$ cat config.mk
export PLATFORM = asap7
export DESIGN_NAME = manchester_frame_decoder_flat
export DESIGN_NICKNAME = d
export VERILOG_FILES = /design/src/rtl/manchester_frame_decoder_pkg.sv /design/src/rtl/manchester_frame_decoder_if.sv /design/src/rtl/manchester_edge_detect.sv /design/src/rtl/manchester_frame_decoder.sv /design/src/flat_wrapper.sv
export SDC_FILE = /design/constraint.sdc
export NUM_CORES = 1
export LEC_CHECK = 0
export BUFFER_PORTS_ARGS = -buffer_cell BUFx4_ASAP7_75t_R
export CAP_MARGIN = 20
export CORE_AREA = 1 1 8.3 8.5
export CORNER = WC
export DETAILED_ROUTE_END_ITERATION = 7
export DIE_AREA = 0 0 9.3 9.5
export PLACE_DENSITY_LB_ADDON = 0.25
export SLEW_MARGIN = 20
export SYNTH_ARGS = -nofsm -noshare
export SYNTH_HDL_FRONTEND = slang
export SYNTH_SLANG_ARGS = --single-unit
$ cat constraint.sdc
# times in ps, capacitances in fF
create_clock -name clk -period 400 [get_ports clk]
set_input_delay 40 -clock clk [delete_from_list [all_inputs] [get_ports clk]]
set_output_delay 40 -clock clk [all_outputs]
set_load 2 [all_outputs]
$ cat src/rtl/manchester_frame_decoder_pkg.sv
// Shared constants for the Manchester frame decoder: state encodings and default framing values.
package manchester_frame_decoder_pkg;

  localparam logic [0:0] ST_HUNT = 1'b0;
  localparam logic [0:0] ST_LOCK = 1'b1;

  localparam int unsigned DATA_W_DEF    = 8;
  localparam int unsigned SYNC_W_DEF    = 8;
  localparam logic [7:0]  SYNC_WORD_DEF = 8'b1010_1011;
  localparam int unsigned MAX_GAP_DEF   = 32;

  // Mid-bit edge counter only needs to distinguish 0, 1 and "2 or more".
  function automatic logic [1:0] edge_cnt_inc(input logic [1:0] cnt);
    return (cnt == 2'd2) ? 2'd2 : cnt + 2'd1;
  endfunction

endpackage

$ cat src/rtl/manchester_frame_decoder_if.sv
// Byte stream and status bundle between the frame decoder (master) and its consumer (slave).
interface manchester_frame_decoder_if #(
  parameter int unsigned DATA_W = 8
) ();

  logic [DATA_W-1:0] dataOut;
  logic              dataValid;
  logic              dataReady;
  logic              syncLock;
  logic              codeErr;
  logic              overrun;

  modport master (
    output dataOut,
    output dataValid,
    input  dataReady,
    output syncLock,
    output codeErr,
    output overrun
  );

  modport slave (
    input  dataOut,
    input  dataValid,
    output dataReady,
    input  syncLock,
    input  codeErr,
    input  overrun
  );

endinterface

$ cat src/rtl/manchester_edge_detect.sv
// Rising-edge strobe for the recovered bit clock and any-edge pulse for the raw Manchester line.
module manchester_edge_detect (
  input  logic clk,
  input  logic globalRest,
  input  logic balanceCLK,
  input  logic manIn,
  output logic strobe,
  output logic manEdge
);

  logic r_bal_prev;
  logic r_man_prev;

  always_ff @(posedge clk or negedge globalRest) begin
    if (!globalRest) begin
      r_bal_prev <= 1'b0;
      r_man_prev <= 1'b0;
    end else begin
      r_bal_prev <= balanceCLK;
      r_man_prev <= manIn;
    end
  end

  assign strobe  = balanceCLK & ~r_bal_prev;
  assign manEdge = manIn ^ r_man_prev;

endmodule

$ cat src/rtl/manchester_frame_decoder.sv
// Hunts for the sync word on the strobed Manchester line, then deserializes bytes into a
// one-entry valid/ready buffer while flagging code violations, strobe loss and overrun.
module manchester_frame_decoder
  import manchester_frame_decoder_pkg::*;
#(
  parameter int unsigned       DATA_W    = DATA_W_DEF,
  parameter int unsigned       SYNC_W    = SYNC_W_DEF,
  parameter logic [SYNC_W-1:0] SYNC_WORD = SYNC_WORD_DEF,
  parameter int unsigned       MAX_GAP   = MAX_GAP_DEF
) (
  input  logic                       clk,
  input  logic                       globalRest,
  input  logic                       manIn,
  input  logic                       balanceCLK,
  manchester_frame_decoder_if.master bus
);

  localparam int unsigned       GAP_W    = $clog2(MAX_GAP + 1);
  localparam int unsigned       BIT_W    = (DATA_W > 1) ? $clog2(DATA_W) : 1;
  localparam logic [GAP_W-1:0]  GAP_MAX  = GAP_W'(MAX_GAP);
  localparam logic [GAP_W-1:0]  GAP_LAST = GAP_W'(MAX_GAP - 1);
  localparam logic [BIT_W-1:0]  BIT_LAST = BIT_W'(DATA_W - 1);

  logic w_strobe;
  logic w_man_edge;

  manchester_edge_detect u_edge (
    .clk        (clk),
    .globalRest (globalRest),
    .balanceCLK (balanceCLK),
    .manIn      (manIn),
    .strobe     (w_strobe),
    .manEdge    (w_man_edge)
  );

  logic [0:0]        r_state, w_state_d;
  logic [SYNC_W-1:0] r_sync_sh, w_sync_d;
  logic [DATA_W-1:0] r_data_sh, w_data_d;
  logic [BIT_W-1:0]  r_bit_cnt, w_bit_d;
  logic              r_chk_en, w_chk_d;
  logic [1:0]        r_edge_cnt;
  logic [GAP_W-1:0]  r_gap;
  logic [DATA_W-1:0] r_data_out;
  logic              r_data_valid;
  logic              r_code_err;
  logic              r_overrun;

  logic              w_viol;
  logic              w_loss;
  logic              w_load;
  logic [SYNC_W-1:0] w_sync_nxt;
  logic [DATA_W-1:0] w_word;

  // An edge seen in the strobe cycle itself still belongs to the closing bit cell.
  assign w_viol     = w_strobe & r_chk_en & (r_edge_cnt == 2'd0) & ~w_man_edge;
  assign w_loss     = ~w_strobe & (r_gap >= GAP_LAST);
  assign w_sync_nxt = {r_sync_sh[SYNC_W-2:0], manIn};
  assign w_word     = {r_data_sh[DATA_W-2:0], manIn};

  always_comb begin
    w_state_d = r_state;
    w_sync_d  = r_sync_sh;
    w_data_d  = r_data_sh;
    w_bit_d   = r_bit_cnt;
    w_chk_d   = r_chk_en | w_strobe;
    w_load    = 1'b0;
    case (r_state)
      ST_HUNT: begin
        if (w_strobe) begin
          if (w_sync_nxt == SYNC_WORD) begin
            w_state_d = ST_LOCK;
            w_sync_d  = '0;
            w_data_d  = '0;
            w_bit_d   = '0;
          end else begin
            w_sync_d = w_sync_nxt;
          end
        end
      end
      ST_LOCK: begin
        if (w_viol || w_loss) begin
          // The next strobe after losing lock has no valid reference cell to check against.
          w_state_d = ST_HUNT;
          w_data_d  = '0;
          w_bit_d   = '0;
          w_chk_d   = 1'b0;
        end else if (w_strobe) begin
          w_data_d = w_word;
          if (r_bit_cnt == BIT_LAST) begin
            w_load  = 1'b1;
            w_bit_d = '0;
          end else begin
            w_bit_d = r_bit_cnt + 1'b1;
          end
        end
      end
      default: w_state_d = ST_HUNT;
    endcase
  end

  always_ff @(posedge clk or negedge globalRest) begin
    if (!globalRest) begin
      r_state   <= ST_HUNT;
      r_sync_sh <= '0;
      r_data_sh <= '0;
      r_bit_cnt <= '0;
      r_chk_en  <= 1'b0;
    end else begin
      r_state   <= w_state_d;
      r_sync_sh <= w_sync_d;
      r_data_sh <= w_data_d;
      r_bit_cnt <= w_bit_d;
      r_chk_en  <= w_chk_d;
    end
  end

  always_ff @(posedge clk or negedge globalRest) begin
    if (!globalRest) begin
      r_edge_cnt <= 2'd0;
      r_gap      <= '0;
    end else begin
      if (w_strobe) begin
        r_edge_cnt <= 2'd0;
      end else if (w_man_edge) begin
        r_edge_cnt <= edge_cnt_inc(r_edge_cnt);
      end
      if (w_strobe) begin
        r_gap <= '0;
      end else if (r_gap != GAP_MAX) begin
        r_gap <= r_gap + 1'b1;
      end
    end
  end

  // One-entry buffer: a full slot accepts a new word only if it is drained on the same edge.
  always_ff @(posedge clk or negedge globalRest) begin
    if (!globalRest) begin
      r_data_out   <= '0;
      r_data_valid <= 1'b0;
      r_code_err   <= 1'b0;
      r_overrun    <= 1'b0;
    end else begin
      r_code_err <= w_viol;
      r_overrun  <= w_load & r_data_valid & ~bus.dataReady;
      if (w_load && (!r_data_valid || bus.dataReady)) begin
        r_data_out   <= w_word;
        r_data_valid <= 1'b1;
      end else if (r_data_valid && bus.dataReady) begin
        r_data_valid <= 1'b0;
      end
    end
  end

  assign bus.dataOut   = r_data_out;
  assign bus.dataValid = r_data_valid;
  assign bus.syncLock  = (r_state == ST_LOCK);
  assign bus.codeErr   = r_code_err;
  assign bus.overrun   = r_overrun;

endmodule

$ cat src/flat_wrapper.sv
// flat-port wrapper written by rule: the top's interface ports become plain ports
module manchester_frame_decoder_flat import manchester_frame_decoder_pkg::*;
#(
  parameter int unsigned       DATA_W    = DATA_W_DEF,
  parameter int unsigned       SYNC_W    = SYNC_W_DEF,
  parameter logic [SYNC_W-1:0] SYNC_WORD = SYNC_WORD_DEF,
  parameter int unsigned       MAX_GAP   = MAX_GAP_DEF
)
  (clk, globalRest, manIn, balanceCLK, bus_dataOut, bus_dataValid, bus_dataReady, bus_syncLock, bus_codeErr, bus_overrun);
  manchester_frame_decoder_if #(.DATA_W(DATA_W)) bus_i ();
  input  logic clk;
  input  logic globalRest;
  input  logic manIn;
  input  logic balanceCLK;
  output wire logic [$bits(bus_i.dataOut)-1:0] bus_dataOut;
  output wire logic [$bits(bus_i.dataValid)-1:0] bus_dataValid;
  input wire logic [$bits(bus_i.dataReady)-1:0] bus_dataReady;
  output wire logic [$bits(bus_i.syncLock)-1:0] bus_syncLock;
  output wire logic [$bits(bus_i.codeErr)-1:0] bus_codeErr;
  output wire logic [$bits(bus_i.overrun)-1:0] bus_overrun;
  assign bus_dataOut = bus_i.dataOut;
  assign bus_dataValid = bus_i.dataValid;
  assign bus_i.dataReady = bus_dataReady;
  assign bus_syncLock = bus_i.syncLock;
  assign bus_codeErr = bus_i.codeErr;
  assign bus_overrun = bus_i.overrun;
  manchester_frame_decoder #(.DATA_W(DATA_W), .SYNC_W(SYNC_W), .SYNC_WORD(SYNC_WORD), .MAX_GAP(MAX_GAP)) u_core (.clk(clk), .globalRest(globalRest), .manIn(manIn), .balanceCLK(balanceCLK), .bus(bus_i));
endmodule
# Word level (Yosys, flattened, before mapping)
# Index checks and enable logic that the tools add are counted.
[op_classes]
n_addsub = 3
multipliers = 0
div_mod_pow = 0
order_cmp = 1
n_eq_ne = 7
shift = 0
muxes = 29
bitwise = 14
reduce_logical = 11
[ops]
columns = ["operator", "count"]
rows = [
  ["$mux 7", 5],
  ["$mux 3", 5],
  ["$pmux 7 s2", 1],
  ["$mux 6", 2],
  ["$mux 1", 11],
  ["$eq 8x8->1 const B", 1],
  ["$and 1x1->1", 7],
  ["$add 6x1->6 const B", 1],
  ["$ge 6x5->1 const B", 1],
  ["$mux 2", 3],
  ["$ne 6x6->1 const B", 1],
  ["$pmux 3 s2", 1],
  ["$reduce_bool 2->1", 3],
  ["$not 1->1", 5],
  ["$ne 2x1->1 const B", 2],
  ["$add 3x1->3 const B", 1],
  ["$eq 3x3->1 const B", 1],
  ["$ne 3x2->1 const B", 1],
  ["$reduce_and 3->1", 1],
  ["$add 2x1->2 const B", 1],
  ["$eq 2x2->1 const B", 1],
  ["$logic_and 1x1->1", 2],
  ["$logic_not 2->1", 1],
  ["$logic_or 1x1->1", 2],
  ["other kinds (5)", 5],
]
[word_totals]
ff_bits = 40
latchBits = 0
mem_bits_rw = 0
romBits = 0
input_bits = 5
out_inout_bits = 12
elab_cells = 78
memories = 0

# Depth between registers and ports, before layout
# Gate-level depths: netlist of run 1.
[logic_depth]
word_depth = 10
mapped_depth = 7
depth_no_buf = 5

# Cells and area by module
# From an unflattened synthesis of run 1, not the netlist that was laid out.
[unflattened]
hier_cells = 167
hier_area_um2 = 27.250
[modules_own_cells]
columns = ["module", "n_inst", "cells_each", "area_each_um2", "seq_area_each_um2"]
rows = [
  ["manchester_frame_decoder", 1, 162, 26.186, 14.405],
  ["manchester_edge_detect", 1, 5, 1.064, 0.758],
]

# Worst setup path before layout of run 1
# Ideal clock, no wire load.
[synth_timing]
path_type = "register -> register"
start = "reg u_core.u_edge.r_man_prev"
end = "reg u_core.r_data_out[6], in the netlist u_core.bus.dataOut[6]"
setup_ps = 34.1
arrival_time_ps = 359.9
required_time_ps = 365.9
setup_slack_ps = 6.0
stages_incl_launch_ff = 8
path_buffers = 2
period_less_slack_ps = 394.0
cell_sequence = "DFFASRHQNx1 -> XNOR2x1 -> OR3x1 -> BUFx6f -> AND5x2 -> BUFx12f -> NAND2x1 -> OA21x2"
[synth_via]
elab_chain_len = 7
[synth_rtl]
columns = ["element", "line_no", "source"]
rows = [
  ["from (decl)", "manchester_edge_detect.sv:12", "logic r_man_prev;"],
  ["from (signal assigned)", "manchester_edge_detect.sv:20", "r_man_prev <= manIn;"],
  ["$xor 1x1->1", "manchester_edge_detect.sv:25", "assign manEdge = manIn ^ r_man_prev;"],
  ["$not 1->1", "manchester_frame_decoder.sv:55", "assign w_viol = w_strobe & r_chk_en & (r_edge_cnt == 2'd0) & ~w_man_edge;"],
  ["$and 1x1->1", "manchester_frame_decoder.sv:55", ""],
  ["$logic_or 1x1->1", "manchester_frame_decoder.sv:81", "if (w_viol || w_loss) begin"],
  ["$mux 1", "manchester_frame_decoder.sv:81", ""],
  ["$mux 1", "manchester_frame_decoder.sv:67", "case (r_state)"],
  ["$logic_and 1x1->1", "manchester_frame_decoder.sv:145", "if (w_load && (!r_data_valid || bus.dataReady)) begin"],
  ["to (signal assigned)", "manchester_frame_decoder.sv:146", "r_data_out <= w_word;"],
  ["to (decl)", "manchester_frame_decoder.sv:43", "logic [DATA_W-1:0] r_data_out;"],
]
# No other way between the ends.
# A chain may end at the register's enable or synchronous reset.

# Worst setup path after layout of run 1
[layout_timing]
start = "reg u_core.u_edge.r_man_prev"
end = "reg u_core.r_bit_cnt[1]"
[layout_via]
elab_chain_len = 6
word_cells_on_any_way = 8
cone_classes = "eq/ne (1); mux (2); bitwise (3); reduce/logical (2)"
[layout_rtl]
columns = ["element", "line_no", "source"]
rows = [
  ["$xor 1x1->1 *", "manchester_edge_detect.sv:25", ""],
  ["$not 1->1 *", "manchester_frame_decoder.sv:55", ""],
  ["$and 1x1->1 *", "manchester_frame_decoder.sv:55", ""],
  ["$logic_or 1x1->1 *", "manchester_frame_decoder.sv:81", ""],
  ["$ne 3x2->1 (no line) / $mux 3 (equally long branches)", "n/a", ""],
  ["$reduce_and 3->1 (no line) / $pmux 3 s2 (equally long branches)", "n/a", ""],
  ["to (signal assigned)", "manchester_frame_decoder.sv:112", "r_bit_cnt <= w_bit_d;"],
  ["to (decl)", "manchester_frame_decoder.sv:39", "logic [BIT_W-1:0] r_bit_cnt, w_bit_d;"],
]
# Mark *: on every way between the ends. The rest lies on a longest branch, timed or not.

==> run_summary.xml, run 1 <==
<?xml version="1.0" encoding="UTF-8"?>
<metrics>
  <group name="timing">
    <metric name="clock-skew-final" unit="ps">9.03</metric>
    <metric name="fmax" unit="GHz">2.64</metric>
    <metric name="finalHoldViolations" unit="">0</metric>
    <metric name="fin_ws" unit="ps">21.7</metric>
    <metric name="timing_max_transition_violations_final" unit="">0</metric>
    <metric name="final_period_minus_worst_setup_slack" unit="ps">378</metric>
    <metric name="setup_violations" unit="">0</metric>
    <metric name="timing.setup.tns" unit="ps">0</metric>
    <metric name="slew_margin_rel" unit="%">57.8</metric>
    <metric name="grt_setup_unrepaired" unit="">no</metric>
    <metric name="worstMarginPinSlew" unit="ps">135</metric>
    <metric name="finalCritPeriodShare" unit="%">94.6</metric>
  </group>
  <group name="route">
    <metric name="first_pass_drt_iterations" unit="">2</metric>
    <metric name="drc" unit="">0</metric>
    <metric name="routedWlPerCell" unit="um">1.38</metric>
    <metric name="via_count" unit="">1655</metric>
    <metric name="drt-initial-drc-count" unit="">20</metric>
    <metric name="antenna_violating_nets_post_route" unit="">0</metric>
    <metric name="wl" unit="um">397</metric>
    <metric name="routed-wl-m4" unit="um">27</metric>
    <metric name="route.layer.m2.wl" unit="um">154</metric>
    <metric name="drt-vias-per-instance" unit="">5.75</metric>
    <metric name="m3_length" unit="um">204</metric>
  </group>
  <group name="setup_path">
    <metric name="cp_data_required_time" unit="ps">473</metric>
    <metric name="critical_path.startpoint_type" unit="">flip-flop</metric>
    <metric name="reg2reg_from" unit="">u_core.u_edge.r_man_prev</metric>
    <metric name="worst_path_dominant_cell_family" unit="">flip-flops</metric>
    <metric name="critical_path.endpoint_type" unit="">flip-flop</metric>
    <metric name="worstPathMaxFanout" unit="">6</metric>
    <metric name="crit_buf_inv" unit="">1</metric>
    <metric name="reg2regPathDepth" unit="">6</metric>
    <metric name="cp_cell_sequence" unit="">XNOR2x1 -&gt; OR3x1 -&gt; BUFx2 -&gt; AO21x1 -&gt; AND3x1 -&gt; AO221x1</metric>
    <metric name="r2r_end" unit="">u_core.r_bit_cnt[1]</metric>
    <metric name="regToRegSetupSlack" unit="ps">22</metric>
    <metric name="critical_path.slowest_cell" unit="">DFFASRHQNx1</metric>
    <metric name="criticalPathCategory" unit="">reg -&gt; reg</metric>
    <metric name="cp_data_arrival_time" unit="ps">452</metric>
    <metric name="largest_stage_delay_on_the_critical_path" unit="ps">109</metric>
  </group>
  <group name="floorplan">
    <metric name="chipHeight" unit="um">9.50</metric>
    <metric name="number_of_placement_rows" unit="">27</metric>
    <metric name="chipWidth" unit="um">9.30</metric>
    <metric name="coreArea" unit="sq um">52.8</metric>
    <metric name="floorplan.die_area" unit="sq um">88.4</metric>
    <metric name="top_level_ports" unit="">17</metric>
    <metric name="initial_core_util" unit="%">50.8</metric>
  </group>
  <group name="flow_run">
    <metric name="drv.max_cap_violation_count" unit="">0</metric>
  </group>
  <group name="global_routing">
    <metric name="global_route.usage.m4" unit="%">2.07</metric>
    <metric name="m2_usage" unit="%">13.4</metric>
    <metric name="grt_pass1_wl" unit="um">699</metric>
    <metric name="track_usage" unit="%">6.13</metric>
    <metric name="grt-busiest-layer" unit="">M2</metric>
    <metric name="global_route.overflow_total" unit="">0</metric>
    <metric name="grt_use_m3" unit="%">12.4</metric>
    <metric name="grt_pass1_vias" unit="">1565</metric>
    <metric name="grt_max_degree" unit="">40</metric>
  </group>
  <group name="power">
    <metric name="power.static_leakage" unit="nW">308</metric>
    <metric name="switchingPower" unit="uW">102</metric>
    <metric name="combinationalPowerShare" unit="%">34.4</metric>
    <metric name="totalPowerFinal" unit="uW">292</metric>
    <metric name="switching_power_as_a_share_of_total_power" unit="%">34.9</metric>
    <metric name="max-vdd-ir-drop" unit="V">0.00192</metric>
    <metric name="internal_power" unit="uW">190</metric>
    <metric name="pwr_density_cell" unit="mW/mm^2">8880</metric>
    <metric name="p_clk_share" unit="%">17.0</metric>
    <metric name="power_frac_seq" unit="%">48.6</metric>
  </group>
  <group name="hold_path">
    <metric name="min_to" unit="">u_core.bus.dataValid</metric>
    <metric name="timing.hold.worst_path_depth" unit="">3</metric>
    <metric name="hold_class" unit="">in -&gt; reg</metric>
    <metric name="holdCritStartpoint" unit="">bus_dataReady</metric>
  </group>
  <group name="layout">
    <metric name="final_net_count" unit="">238</metric>
    <metric name="area_overhead_of_the_layout_relative_to_synthesis" unit="%">23.0</metric>
    <metric name="multi_input_gate_area" unit="sq um">10.0</metric>
    <metric name="seq_area" unit="sq um">15.2</metric>
    <metric name="n_antenna_cell" unit="">0</metric>
    <metric name="layout-drive-gt1-share" unit="%">30.3</metric>
    <metric name="final_cell_mix" unit="">40 x DFFASRHQNx1, 40 x TIEHIx1, 22 x BUFx2</metric>
    <metric name="layout.filler_cells" unit="">292</metric>
  </group>
  <group name="synth">
    <metric name="netlist_top_cells_area" unit="">DFFASRHQNx1 57%, OAI22x1 6.0%, NAND2x1 5.9%</metric>
    <metric name="seq_area_frac_synth" unit="%">56.6</metric>
    <metric name="netlist.top_cell.by_area" unit="">DFFASRHQNx1</metric>
    <metric name="synth-warning-count" unit="">1</metric>
    <metric name="synthesis.area" unit="sq um">26.8</metric>
    <metric name="synth_seq_cells" unit="">40</metric>
    <metric name="ys_types" unit="">30</metric>
    <metric name="syn_avg_cell_area" unit="sq um">0.167</metric>
    <metric name="synth_top_area_share" unit="%">56.6</metric>
    <metric name="syn-instance-count" unit="">160</metric>
  </group>
  <group name="clock_tree">
    <metric name="cts_root_buf" unit="">BUFx2</metric>
    <metric name="clock_tree_from_tritoncts" unit="">done</metric>
    <metric name="cts_buffers" unit="">5</metric>
    <metric name="clkLatencyLatePin" unit="ps">79</metric>
    <metric name="cts.sink_count" unit="">40</metric>
    <metric name="clock_tree.htree_level_count" unit="">2</metric>
    <metric name="cts.reportedPaths.clkPinSlew" unit="ps">56</metric>
    <metric name="post-cts-setup-buffers" unit="">0</metric>
    <metric name="cts-root-to-sink-buffers" unit="">2</metric>
  </group>
  <group name="place">
    <metric name="pre_cts_slack" unit="ps">30.1</metric>
    <metric name="global_placement_routability_congestion" unit="">0.523</metric>
    <metric name="place.detailed.hpwl" unit="um">303</metric>
    <metric name="buffer_ports.inserted" unit="">16</metric>
  </group>
  <group name="status">
    <metric name="run_status" unit="">finished clean</metric>
  </group>
</metrics>
## logic make-up (layout without fill, tap and decap cells)
family	after synthesis	count (layout)	share of synthesized area [%]
AO/OA/AOI/OAI	32	32	15.0
XOR/XNOR	4	4	2.45
buffers and inverters	26	61	5.82
flip-flops	40	40	56.6
other	1	40	0.163
AND/OR/NAND/NOR	57	57	20.0
## worst max-delay path by stage
stage | end | start | cells after the start
floorplan | u_core.bus.dataOut[6] | u_core.u_edge.r_man_prev | 7
global placement | u_core.r_bit_cnt[1] | u_core.u_edge.r_man_prev | 6
detailed placement | u_core.bus.dataOut[5] | u_core.u_edge.r_man_prev | 5
CTS | u_core.r_bit_cnt[1] | u_core.u_edge.r_man_prev | 6
global route | u_core.bus.dataValid | u_core.u_edge.r_man_prev | 6
finish | u_core.r_bit_cnt[1] | u_core.u_edge.r_man_prev | 6
## synth_stat cells
cell type    number
DFFASRHQNx1      40
INVx1            20
NAND2x1          18
OAI22x1          11
OA21x2           10
AND2x2            9
AND3x1            9
NOR2x1            7
OR2x2             4
AO21x1            3
BUFx2             3
OR4x1             3
AND4x1            2
AO221x1           2
AOI21x1           2
OR3x1             2
XNOR2x2           2
AND5x2            1
AOI22x1           1
BUFx12f           1
BUFx6f            1
INVx2             1
NAND2x2           1
OA211x2           1
OA31x2            1
OAI21x1           1
OR5x1             1
TIEHIx1           1
XNOR2x1           1
XOR2x2            1
## worst min-delay path, cell delays in order
cell and delay, ps:
BUFx4 27, OR2x2 33, NAND2x1 14
## sequential cells by signal, summed over array words and instances, names as in the netlist, 2 cells and up
signal / flops
u_core.r_data_sh: 7
u_core.r_sync_sh: 7
u_core.r_bit_cnt: 3
u_core.r_gap: 6
u_core.r_edge_cnt: 2
u_core.bus.dataOut: 8
## area by class of cell
class	count	share of cell area, %
sequential	40	46.0
multi-input combinational	93	30.4
timing repair buffer	32	8.50
tie	40	5.31
tap	54	4.78
inverter	21	2.83
clock buffer	7	1.95
clock inverter	1	0.221
## timing repair
| item | 4_1_cts | 5_1_grt |
|---|---|---|
| gates resized for setup | 0 | 0 |
| endpoints found under the setup margin | 0 | 0 |
| hold buffers | 7 | 0 |
| hold endpoints to repair | 42 | 0 |
## power groups by stage
stage | sequential [mW] | combinational, mW | clock, mW
finish | 0.142 | 0.100 | 0.0497
floorplan | 0.143 | 0.0769 | 0
CTS | 0.142 | 0.101 | 0.0504
global route | 0.144 | 0.106 | 0.0533
global placement | 0.144 | 0.0981 | 0
detailed placement | 0.145 | 0.0996 | 0
## routing by layer
layer | up-vias | share of wire (%)
M1 | 633 | -
M2 | 945 | 39
M3 | 65 | 51
M4 | 12 | 6.8
M5 | 0 | 2.8
M6 | 0 | 0
M7 | - | 0
## through the flow
stage | hold slack (ps) | instances | cell area, sq um | utilization (%)
after detailed placement | 62.9 | 273 | 31.7 | 60.1
after global routing | 1.54 | 288 | 33.0 | 62.5
after floorplan | 11.8 | 199 | 28.5 | -
after CTS | 5.58 | 288 | 33.0 | 62.5
after global placement | 62.6 | 273 | 31.7 | 60.1
final | 6.98 | 288 | 33.0 | 62.5
No activity file was read; power rests on OpenSTA's default activity.
==> run 2: changes to the inputs <==
--- a/config.mk
+++ b/config.mk
@@ -7,10 +7,10 @@
 export LEC_CHECK = 0
 export BUFFER_PORTS_ARGS = -buffer_cell BUFx4_ASAP7_75t_R
 export CAP_MARGIN = 20
-export CORE_AREA = 1 1 8.3 8.5
+export CORE_AREA = 1.5 1.5 8.8 9
 export CORNER = WC
 export DETAILED_ROUTE_END_ITERATION = 7
-export DIE_AREA = 0 0 9.3 9.5
+export DIE_AREA = 0 0 10.3 10.5
 export PLACE_DENSITY_LB_ADDON = 0.25
 export SLEW_MARGIN = 20
 export SYNTH_ARGS = -nofsm -noshare
==> run_summary.xml, run 2 (same netlist as run 1, synthesis figures left out) <==
<?xml version="1.0" encoding="UTF-8"?>
<metrics>
  <group name="status">
    <metric name="run_status" unit="">finished clean</metric>
  </group>
  <group name="setup_path">
    <metric name="critical_path.endpoint_type" unit="">flip-flop</metric>
    <metric name="r2r_end" unit="">u_core.r_bit_cnt[1]</metric>
    <metric name="criticalPathCategory" unit="">reg -&gt; reg</metric>
    <metric name="setup.worst_path.start" unit="">u_core.u_edge.r_man_prev</metric>
    <metric name="reg2regPathDepth" unit="">6</metric>
    <metric name="cp_cell_sequence" unit="">XNOR2x1 -&gt; OR3x1 -&gt; BUFx2 -&gt; AO21x1 -&gt; AND3x1 -&gt; AO221x1</metric>
    <metric name="largest_stage_delay_on_the_critical_path" unit="ps">107</metric>
    <metric name="critical_path.slowest_cell" unit="">DFFASRHQNx1</metric>
    <metric name="worst_path_dominant_cell_family" unit="">flip-flops</metric>
    <metric name="cp_data_required_time" unit="ps">479</metric>
    <metric name="critical_path.startpoint_type" unit="">flip-flop</metric>
    <metric name="crit_buf_inv" unit="">1</metric>
    <metric name="regToRegSetupSlack" unit="ps">25</metric>
    <metric name="reg2reg_from" unit="">u_core.u_edge.r_man_prev</metric>
    <metric name="worstPathMaxFanout" unit="">6</metric>
    <metric name="cp_data_arrival_time" unit="ps">454</metric>
  </group>
  <group name="layout">
    <metric name="layout-drive-gt1-share" unit="%">30.6</metric>
    <metric name="n_antenna_cell" unit="">0</metric>
    <metric name="area_overhead_of_the_layout_relative_to_synthesis" unit="%">23.9</metric>
    <metric name="fin_util" unit="%">62.9</metric>
    <metric name="final_cell_mix" unit="">40 x DFFASRHQNx1, 40 x TIEHIx1, 22 x BUFx2</metric>
    <metric name="largest_reg_flops" unit="">8</metric>
    <metric name="postLayoutCellArea" unit="sq um">33.2</metric>
    <metric name="final_net_count" unit="">239</metric>
  </group>
  <group name="place">
    <metric name="placed_cell_area" unit="sq um">31.7</metric>
    <metric name="place.detailed.hpwl" unit="um">317</metric>
    <metric name="buffer_ports.inserted" unit="">16</metric>
    <metric name="global_placement_routability_congestion" unit="">0.519</metric>
  </group>
  <group name="power">
    <metric name="switching_power_as_a_share_of_total_power" unit="%">34.6</metric>
    <metric name="internal_power" unit="uW">197</metric>
    <metric name="pwr_density_cell" unit="mW/mm^2">9100</metric>
    <metric name="switchingPower" unit="uW">105</metric>
    <metric name="power_frac_seq" unit="%">47.1</metric>
    <metric name="power.static_leakage" unit="nW">313</metric>
    <metric name="p_clk_share" unit="%">19.5</metric>
    <metric name="combinationalPowerShare" unit="%">33.4</metric>
    <metric name="totalPowerFinal" unit="uW">302</metric>
    <metric name="max-vdd-ir-drop" unit="V">0.00176</metric>
  </group>
  <group name="clock_tree">
    <metric name="cts.sink_count" unit="">40</metric>
    <metric name="cts_root_buf" unit="">BUFx2</metric>
    <metric name="cts_buffers" unit="">5</metric>
    <metric name="clkLatencyLatePin" unit="ps">81</metric>
    <metric name="cts.reportedPaths.clkPinSlew" unit="ps">57</metric>
    <metric name="clock_tree.htree_level_count" unit="">2</metric>
    <metric name="cts-root-to-sink-buffers" unit="">2</metric>
    <metric name="post-cts-setup-buffers" unit="">0</metric>
    <metric name="clock_tree_from_tritoncts" unit="">done</metric>
  </group>
  <group name="floorplan">
    <metric name="floorplan.die_area" unit="sq um">108</metric>
    <metric name="number_of_placement_rows" unit="">27</metric>
    <metric name="chipHeight" unit="um">10.5</metric>
    <metric name="coreArea" unit="sq um">52.8</metric>
    <metric name="chipWidth" unit="um">10.3</metric>
    <metric name="initial_core_util" unit="%">50.8</metric>
    <metric name="top_level_ports" unit="">17</metric>
  </group>
  <group name="route">
    <metric name="wl" unit="um">418</metric>
    <metric name="drc" unit="">0</metric>
    <metric name="routedWlPerCell" unit="um">1.45</metric>
    <metric name="drt-initial-drc-count" unit="">38</metric>
    <metric name="first_pass_drt_iterations" unit="">3</metric>
    <metric name="drt-vias-per-instance" unit="">5.73</metric>
    <metric name="via_count" unit="">1655</metric>
    <metric name="antenna_violating_nets_post_route" unit="">0</metric>
  </group>
  <group name="timing">
    <metric name="setup_violations" unit="">0</metric>
    <metric name="whs" unit="ps">18.5</metric>
    <metric name="fmax" unit="GHz">2.66</metric>
    <metric name="clock-skew-final" unit="ps">7.60</metric>
    <metric name="timing.setup.tns" unit="ps">0</metric>
    <metric name="finalHoldViolations" unit="">0</metric>
    <metric name="timing_max_transition_violations_final" unit="">0</metric>
    <metric name="final_period_minus_worst_setup_slack" unit="ps">375</metric>
    <metric name="worstMarginPinSlew" unit="ps">159</metric>
    <metric name="grt_setup_unrepaired" unit="">no</metric>
    <metric name="finalCritPeriodShare" unit="%">93.9</metric>
    <metric name="slew_margin_rel" unit="%">50.3</metric>
  </group>
  <group name="hold_path">
    <metric name="holdCritStartpoint" unit="">balanceCLK</metric>
    <metric name="timing.hold.worst_path_depth" unit="">3</metric>
    <metric name="hold_class" unit="">in -&gt; reg</metric>
    <metric name="min_to" unit="">u_core.u_edge.r_bal_prev</metric>
  </group>
  <group name="global_routing">
    <metric name="track_usage" unit="%">4.96</metric>
    <metric name="grt_pass1_vias" unit="">1565</metric>
    <metric name="global_route.overflow_total" unit="">0</metric>
    <metric name="grt_max_degree" unit="">25</metric>
    <metric name="grt_pass1_wl" unit="um">718</metric>
  </group>
  <group name="flow_run">
    <metric name="drv.max_cap_violation_count" unit="">0</metric>
  </group>
</metrics>
==> run 2: cell count changes in the layout (fill, tap and decap cells not counted) <==
cell	before	now
INVx3	1	0
INVx5	0	1
BUFx10	1	2
==> run 2: what timing repair did <==
action | in CTS | in global routing
endpoints found under the hold margin | 43 | 1
resized for setup | 0 | 0
setup endpoints to repair | 0 | 0
hold buffers | 8 | 1
==> run 2: routing by layer <==
layer  part of all wire (%)  up-vias  wire length, um  GRT usage, %
M7                        0        -                0             0
M1                        -      635                -             -
M6                        0        0                0             0
M2                       39      944              162          10.4
M5                      2.2        0                9          1.50
M4                      6.9       12               29          1.83
M3                       52       64              218          10.4
==> run 2: worst min-delay path, delay by kind of cell <==
family | cells | cell delay (ps)
buffers and inverters | 3 | 92
==> run 2: worst max-delay path by stage <==
| stage | cells after the start | to | slack (ps) |
|---|---|---|---|
| 2_1_floorplan | 7 | u_core.bus.dataOut[6] | 6 |
| 3_3_place_gp | 6 | u_core.r_bit_cnt[1] | 33 |
| 3_5_place_dp | 4 | u_core.bus.dataOut[6] | 32 |
| 4_1_cts | 6 | u_core.r_bit_cnt[1] | 24 |
| 5_1_grt | 6 | u_core.bus.dataValid | 11 |
| 6_report | 6 | u_core.r_bit_cnt[1] | 25 |
==> run 2: power groups by stage <==
stage                     Clock, mW  Sequential (mW)  Combinational (mW)
final                        0.0589            0.142               0.101
after global routing         0.0622            0.144               0.106
after floorplan                   0            0.143              0.0769
after CTS                    0.0595            0.142               0.101
after detailed placement          0            0.145              0.0998
after global placement            0            0.144              0.0977
==> run 2: final cells by class <==
| cell class | instances | area (sq um) |
|---|---|---|
| fill | 270 | 19.6 |
| tap | 54 | 1.57 |
| clock buffer | 7 | 0.773 |
| tie | 40 | 1.75 |
| clock inverter | 1 | 0.102 |
| inverter | 21 | 0.933 |
| timing repair buffer | 33 | 2.87 |
| sequential | 40 | 15.2 |
| multi-input combinational | 93 | 10.0 |
==> run 2: per-stage QoR <==
step | setup slack [ps] | cells
after floorplan | 5.97 | 199
after global placement | 33.2 | 272
after detailed placement | 32.0 | 272
after CTS | 24.2 | 288
after global routing | 10.5 | 289
final | 24.6 | 289
==> run 3: changes to the inputs <==
--- a/config.mk
+++ b/config.mk
@@ -7,10 +7,10 @@
 export LEC_CHECK = 0
 export BUFFER_PORTS_ARGS = -buffer_cell BUFx4_ASAP7_75t_R
 export CAP_MARGIN = 20
-export CORE_AREA = 1.5 1.5 8.8 9
+export CORE_AREA = 1.5 1.5 8.4 8.6
 export CORNER = WC
 export DETAILED_ROUTE_END_ITERATION = 7
-export DIE_AREA = 0 0 10.3 10.5
+export DIE_AREA = 0 0 9.9 10.1
 export PLACE_DENSITY_LB_ADDON = 0.25
 export SLEW_MARGIN = 20
 export SYNTH_ARGS = -nofsm -noshare
==> constraint.sdc (replaced) <==
# times in ps, capacitances in fF
create_clock -name clk -period 410 [get_ports clk]
set_input_delay 41 -clock clk [delete_from_list [all_inputs] [get_ports clk]]
set_output_delay 41 -clock clk [all_outputs]
set_load 2 [all_outputs]
==> run_summary.xml, run 3 (same netlist as run 1, synthesis figures left out) <==
<?xml version="1.0" encoding="UTF-8"?>
<metrics>
  <group name="route">
    <metric name="routed-wl-m4" unit="um">35</metric>
    <metric name="routedWlPerCell" unit="um">1.45</metric>
    <metric name="wl" unit="um">409</metric>
    <metric name="drc" unit="">0</metric>
    <metric name="drt-vias-per-instance" unit="">5.89</metric>
    <metric name="route.layer.m2.wl" unit="um">151</metric>
    <metric name="drt-initial-drc-count" unit="">44</metric>
    <metric name="antenna_violating_nets_post_route" unit="">0</metric>
    <metric name="m3_length" unit="um">212</metric>
    <metric name="first_pass_drt_iterations" unit="">2</metric>
    <metric name="via_count" unit="">1666</metric>
  </group>
  <group name="timing">
    <metric name="timing.setup.tns" unit="ps">0</metric>
    <metric name="clock-skew-final" unit="ps">9.76</metric>
    <metric name="timing_max_transition_violations_final" unit="">0</metric>
    <metric name="finalCritPeriodShare" unit="%">91.3</metric>
    <metric name="grt_setup_unrepaired" unit="">no</metric>
    <metric name="finalHoldViolations" unit="">0</metric>
    <metric name="fmax" unit="GHz">2.67</metric>
    <metric name="worstMarginPinSlew" unit="ps">107</metric>
    <metric name="setup_violations" unit="">0</metric>
    <metric name="final_period_minus_worst_setup_slack" unit="ps">374</metric>
    <metric name="slew_margin_rel" unit="%">66.6</metric>
  </group>
  <group name="place">
    <metric name="placed_cell_area" unit="sq um">31.5</metric>
    <metric name="place.detailed.hpwl" unit="um">308</metric>
    <metric name="global_placement_routability_congestion" unit="">0.490</metric>
    <metric name="buffer_ports.inserted" unit="">16</metric>
  </group>
  <group name="clock_tree">
    <metric name="cts_repair_resize_count" unit="">0</metric>
    <metric name="clkLatencyLatePin" unit="ps">81</metric>
    <metric name="cts_buffers" unit="">5</metric>
    <metric name="cts-root-to-sink-buffers" unit="">2</metric>
    <metric name="clock_tree_from_tritoncts" unit="">done</metric>
    <metric name="cts.reportedPaths.clkPinSlew" unit="ps">58</metric>
    <metric name="cts.sink_count" unit="">40</metric>
    <metric name="cts_root_buf" unit="">BUFx2</metric>
    <metric name="clock_tree.htree_level_count" unit="">2</metric>
  </group>
  <group name="power">
    <metric name="totalPowerFinal" unit="uW">286</metric>
    <metric name="pwr_density_cell" unit="mW/mm^2">8710</metric>
    <metric name="p_clk_share" unit="%">17.4</metric>
    <metric name="combinationalPowerShare" unit="%">33.9</metric>
    <metric name="switching_power_as_a_share_of_total_power" unit="%">35.5</metric>
    <metric name="switchingPower" unit="uW">101</metric>
    <metric name="internal_power" unit="uW">184</metric>
    <metric name="max-vdd-ir-drop" unit="V">0.00219</metric>
    <metric name="power_frac_seq" unit="%">48.7</metric>
    <metric name="power.static_leakage" unit="nW">307</metric>
  </group>
  <group name="layout">
    <metric name="n_antenna_cell" unit="">0</metric>
    <metric name="final_cell_mix" unit="">40 x DFFASRHQNx1, 40 x TIEHIx1, 20 x INVx1, 20 x BUFx2, 18 x NAND2x1</metric>
    <metric name="layout-drive-gt1-share" unit="%">30.0</metric>
    <metric name="largest_reg_flops" unit="">8</metric>
    <metric name="multi_input_gate_area" unit="sq um">10.0</metric>
    <metric name="final_net_count" unit="">237</metric>
    <metric name="layout.filler_cells" unit="">245</metric>
    <metric name="postLayoutCellArea" unit="sq um">32.8</metric>
    <metric name="seq_area" unit="sq um">15.2</metric>
    <metric name="area_overhead_of_the_layout_relative_to_synthesis" unit="%">22.4</metric>
  </group>
  <group name="global_routing">
    <metric name="track_usage" unit="%">5.35</metric>
    <metric name="global_route.overflow_total" unit="">0</metric>
    <metric name="grt_max_degree" unit="">29</metric>
    <metric name="grt_pass1_vias" unit="">1633</metric>
    <metric name="grt_pass1_wl" unit="um">702</metric>
  </group>
  <group name="setup_path">
    <metric name="worstPathMaxFanout" unit="">7</metric>
    <metric name="setup.worst_path.start" unit="">u_core.u_edge.r_man_prev</metric>
    <metric name="critical_path.startpoint_type" unit="">flip-flop</metric>
    <metric name="critical_path.endpoint_type" unit="">flip-flop</metric>
    <metric name="cp_data_required_time" unit="ps">484</metric>
    <metric name="criticalPathCategory" unit="">reg -&gt; reg</metric>
    <metric name="cp_data_arrival_time" unit="ps">448</metric>
    <metric name="reg2reg_from" unit="">u_core.u_edge.r_man_prev</metric>
  </group>
  <group name="floorplan">
    <metric name="floorplan.die_area" unit="sq um">100</metric>
    <metric name="initial_core_util" unit="%">57.9</metric>
    <metric name="number_of_placement_rows" unit="">25</metric>
    <metric name="coreArea" unit="sq um">46.3</metric>
    <metric name="top_level_ports" unit="">17</metric>
    <metric name="chipHeight" unit="um">10.1</metric>
    <metric name="chipWidth" unit="um">9.90</metric>
  </group>
  <group name="flow_run">
    <metric name="drv.max_cap_violation_count" unit="">0</metric>
  </group>
  <group name="hold_path">
    <metric name="hold_class" unit="">in -&gt; async</metric>
  </group>
  <group name="status">
    <metric name="run_status" unit="">finished clean</metric>
  </group>
</metrics>
## run 3: final timing paths
path / to / depth (start not counted) / slack [ps]
min in group clk: u_core.u_edge.r_bal_prev / 3 / 22
max reg2reg: u_core.r_data_sh[0] / 6 / 36
min: u_core.r_edge_cnt[1] / 3 / 11
max: u_core.r_data_sh[0] / 6 / 36
max in group asynchronous: u_core.r_data_sh[6] / 4 / 284
min reg2reg: u_core.r_sync_sh[1] / 1 / 82
## run 3: metrics by stage
stage / cells / util (%) / worst slack, ps / hold WS [ps]
6_report: 283 / 70.8 / 35.5 / 11.0
5_1_grt: 283 / 70.8 / 24.9 / 10.8
4_1_cts: 282 / 70.6 / 36.6 / 1.59
3_5_place_dp: 267 / 68.0 / 41.0 / 64.0
3_3_place_gp: 267 / 68.0 / 47.4 / 63.8
2_1_floorplan: 199 / - / 16.0 / 12.8
## run 3: timing repair
item                      4_1_cts  5_1_grt
hold buffers                    7        1
hold endpoints to repair       43        1
setup buffers                   0        0
## run 3: per-layer routing
metal	vias to the layer above	part of all wire, %	track usage, %
M7	-	0	0
M6	0	0	0
M5	0	2.2	1.40
M4	13	8.6	2.05
M3	88	52	11.6
M2	933	37	10.9
M1	632	-	-
## run 3: area by class of cell
type | instances | share of cell area, %
Clock buffer | 6 | 1.73
Tie cell | 40 | 5.34
Tap cell | 50 | 4.45
Sequential cell | 40 | 46.3
Multi-Input combinational cell | 93 | 30.6
Clock inverter | 2 | 0.489
Inverter | 21 | 2.85
Timing Repair Buffer | 31 | 8.32
## run 3: power groups by stage
| stage | sequential [mW] | clock, mW | combinational [mW] |
|---|---|---|---|
| CTS | 0.139 | 0.0506 | 0.0972 |
| floorplan | 0.139 | 0 | 0.0750 |
| detailed placement | 0.142 | 0 | 0.0958 |
| finish | 0.139 | 0.0497 | 0.0969 |
| global route | 0.141 | 0.0538 | 0.102 |
| global placement | 0.141 | 0 | 0.0940 |
## run 3: worst max-delay path: stages, from the launching register on
cell         delay, ps
DFFASRHQNx1        108
XNOR2x1             47
OR3x1               55
BUFx2               48
NAND2x2             25
BUFx2               55
OAI22x1             28
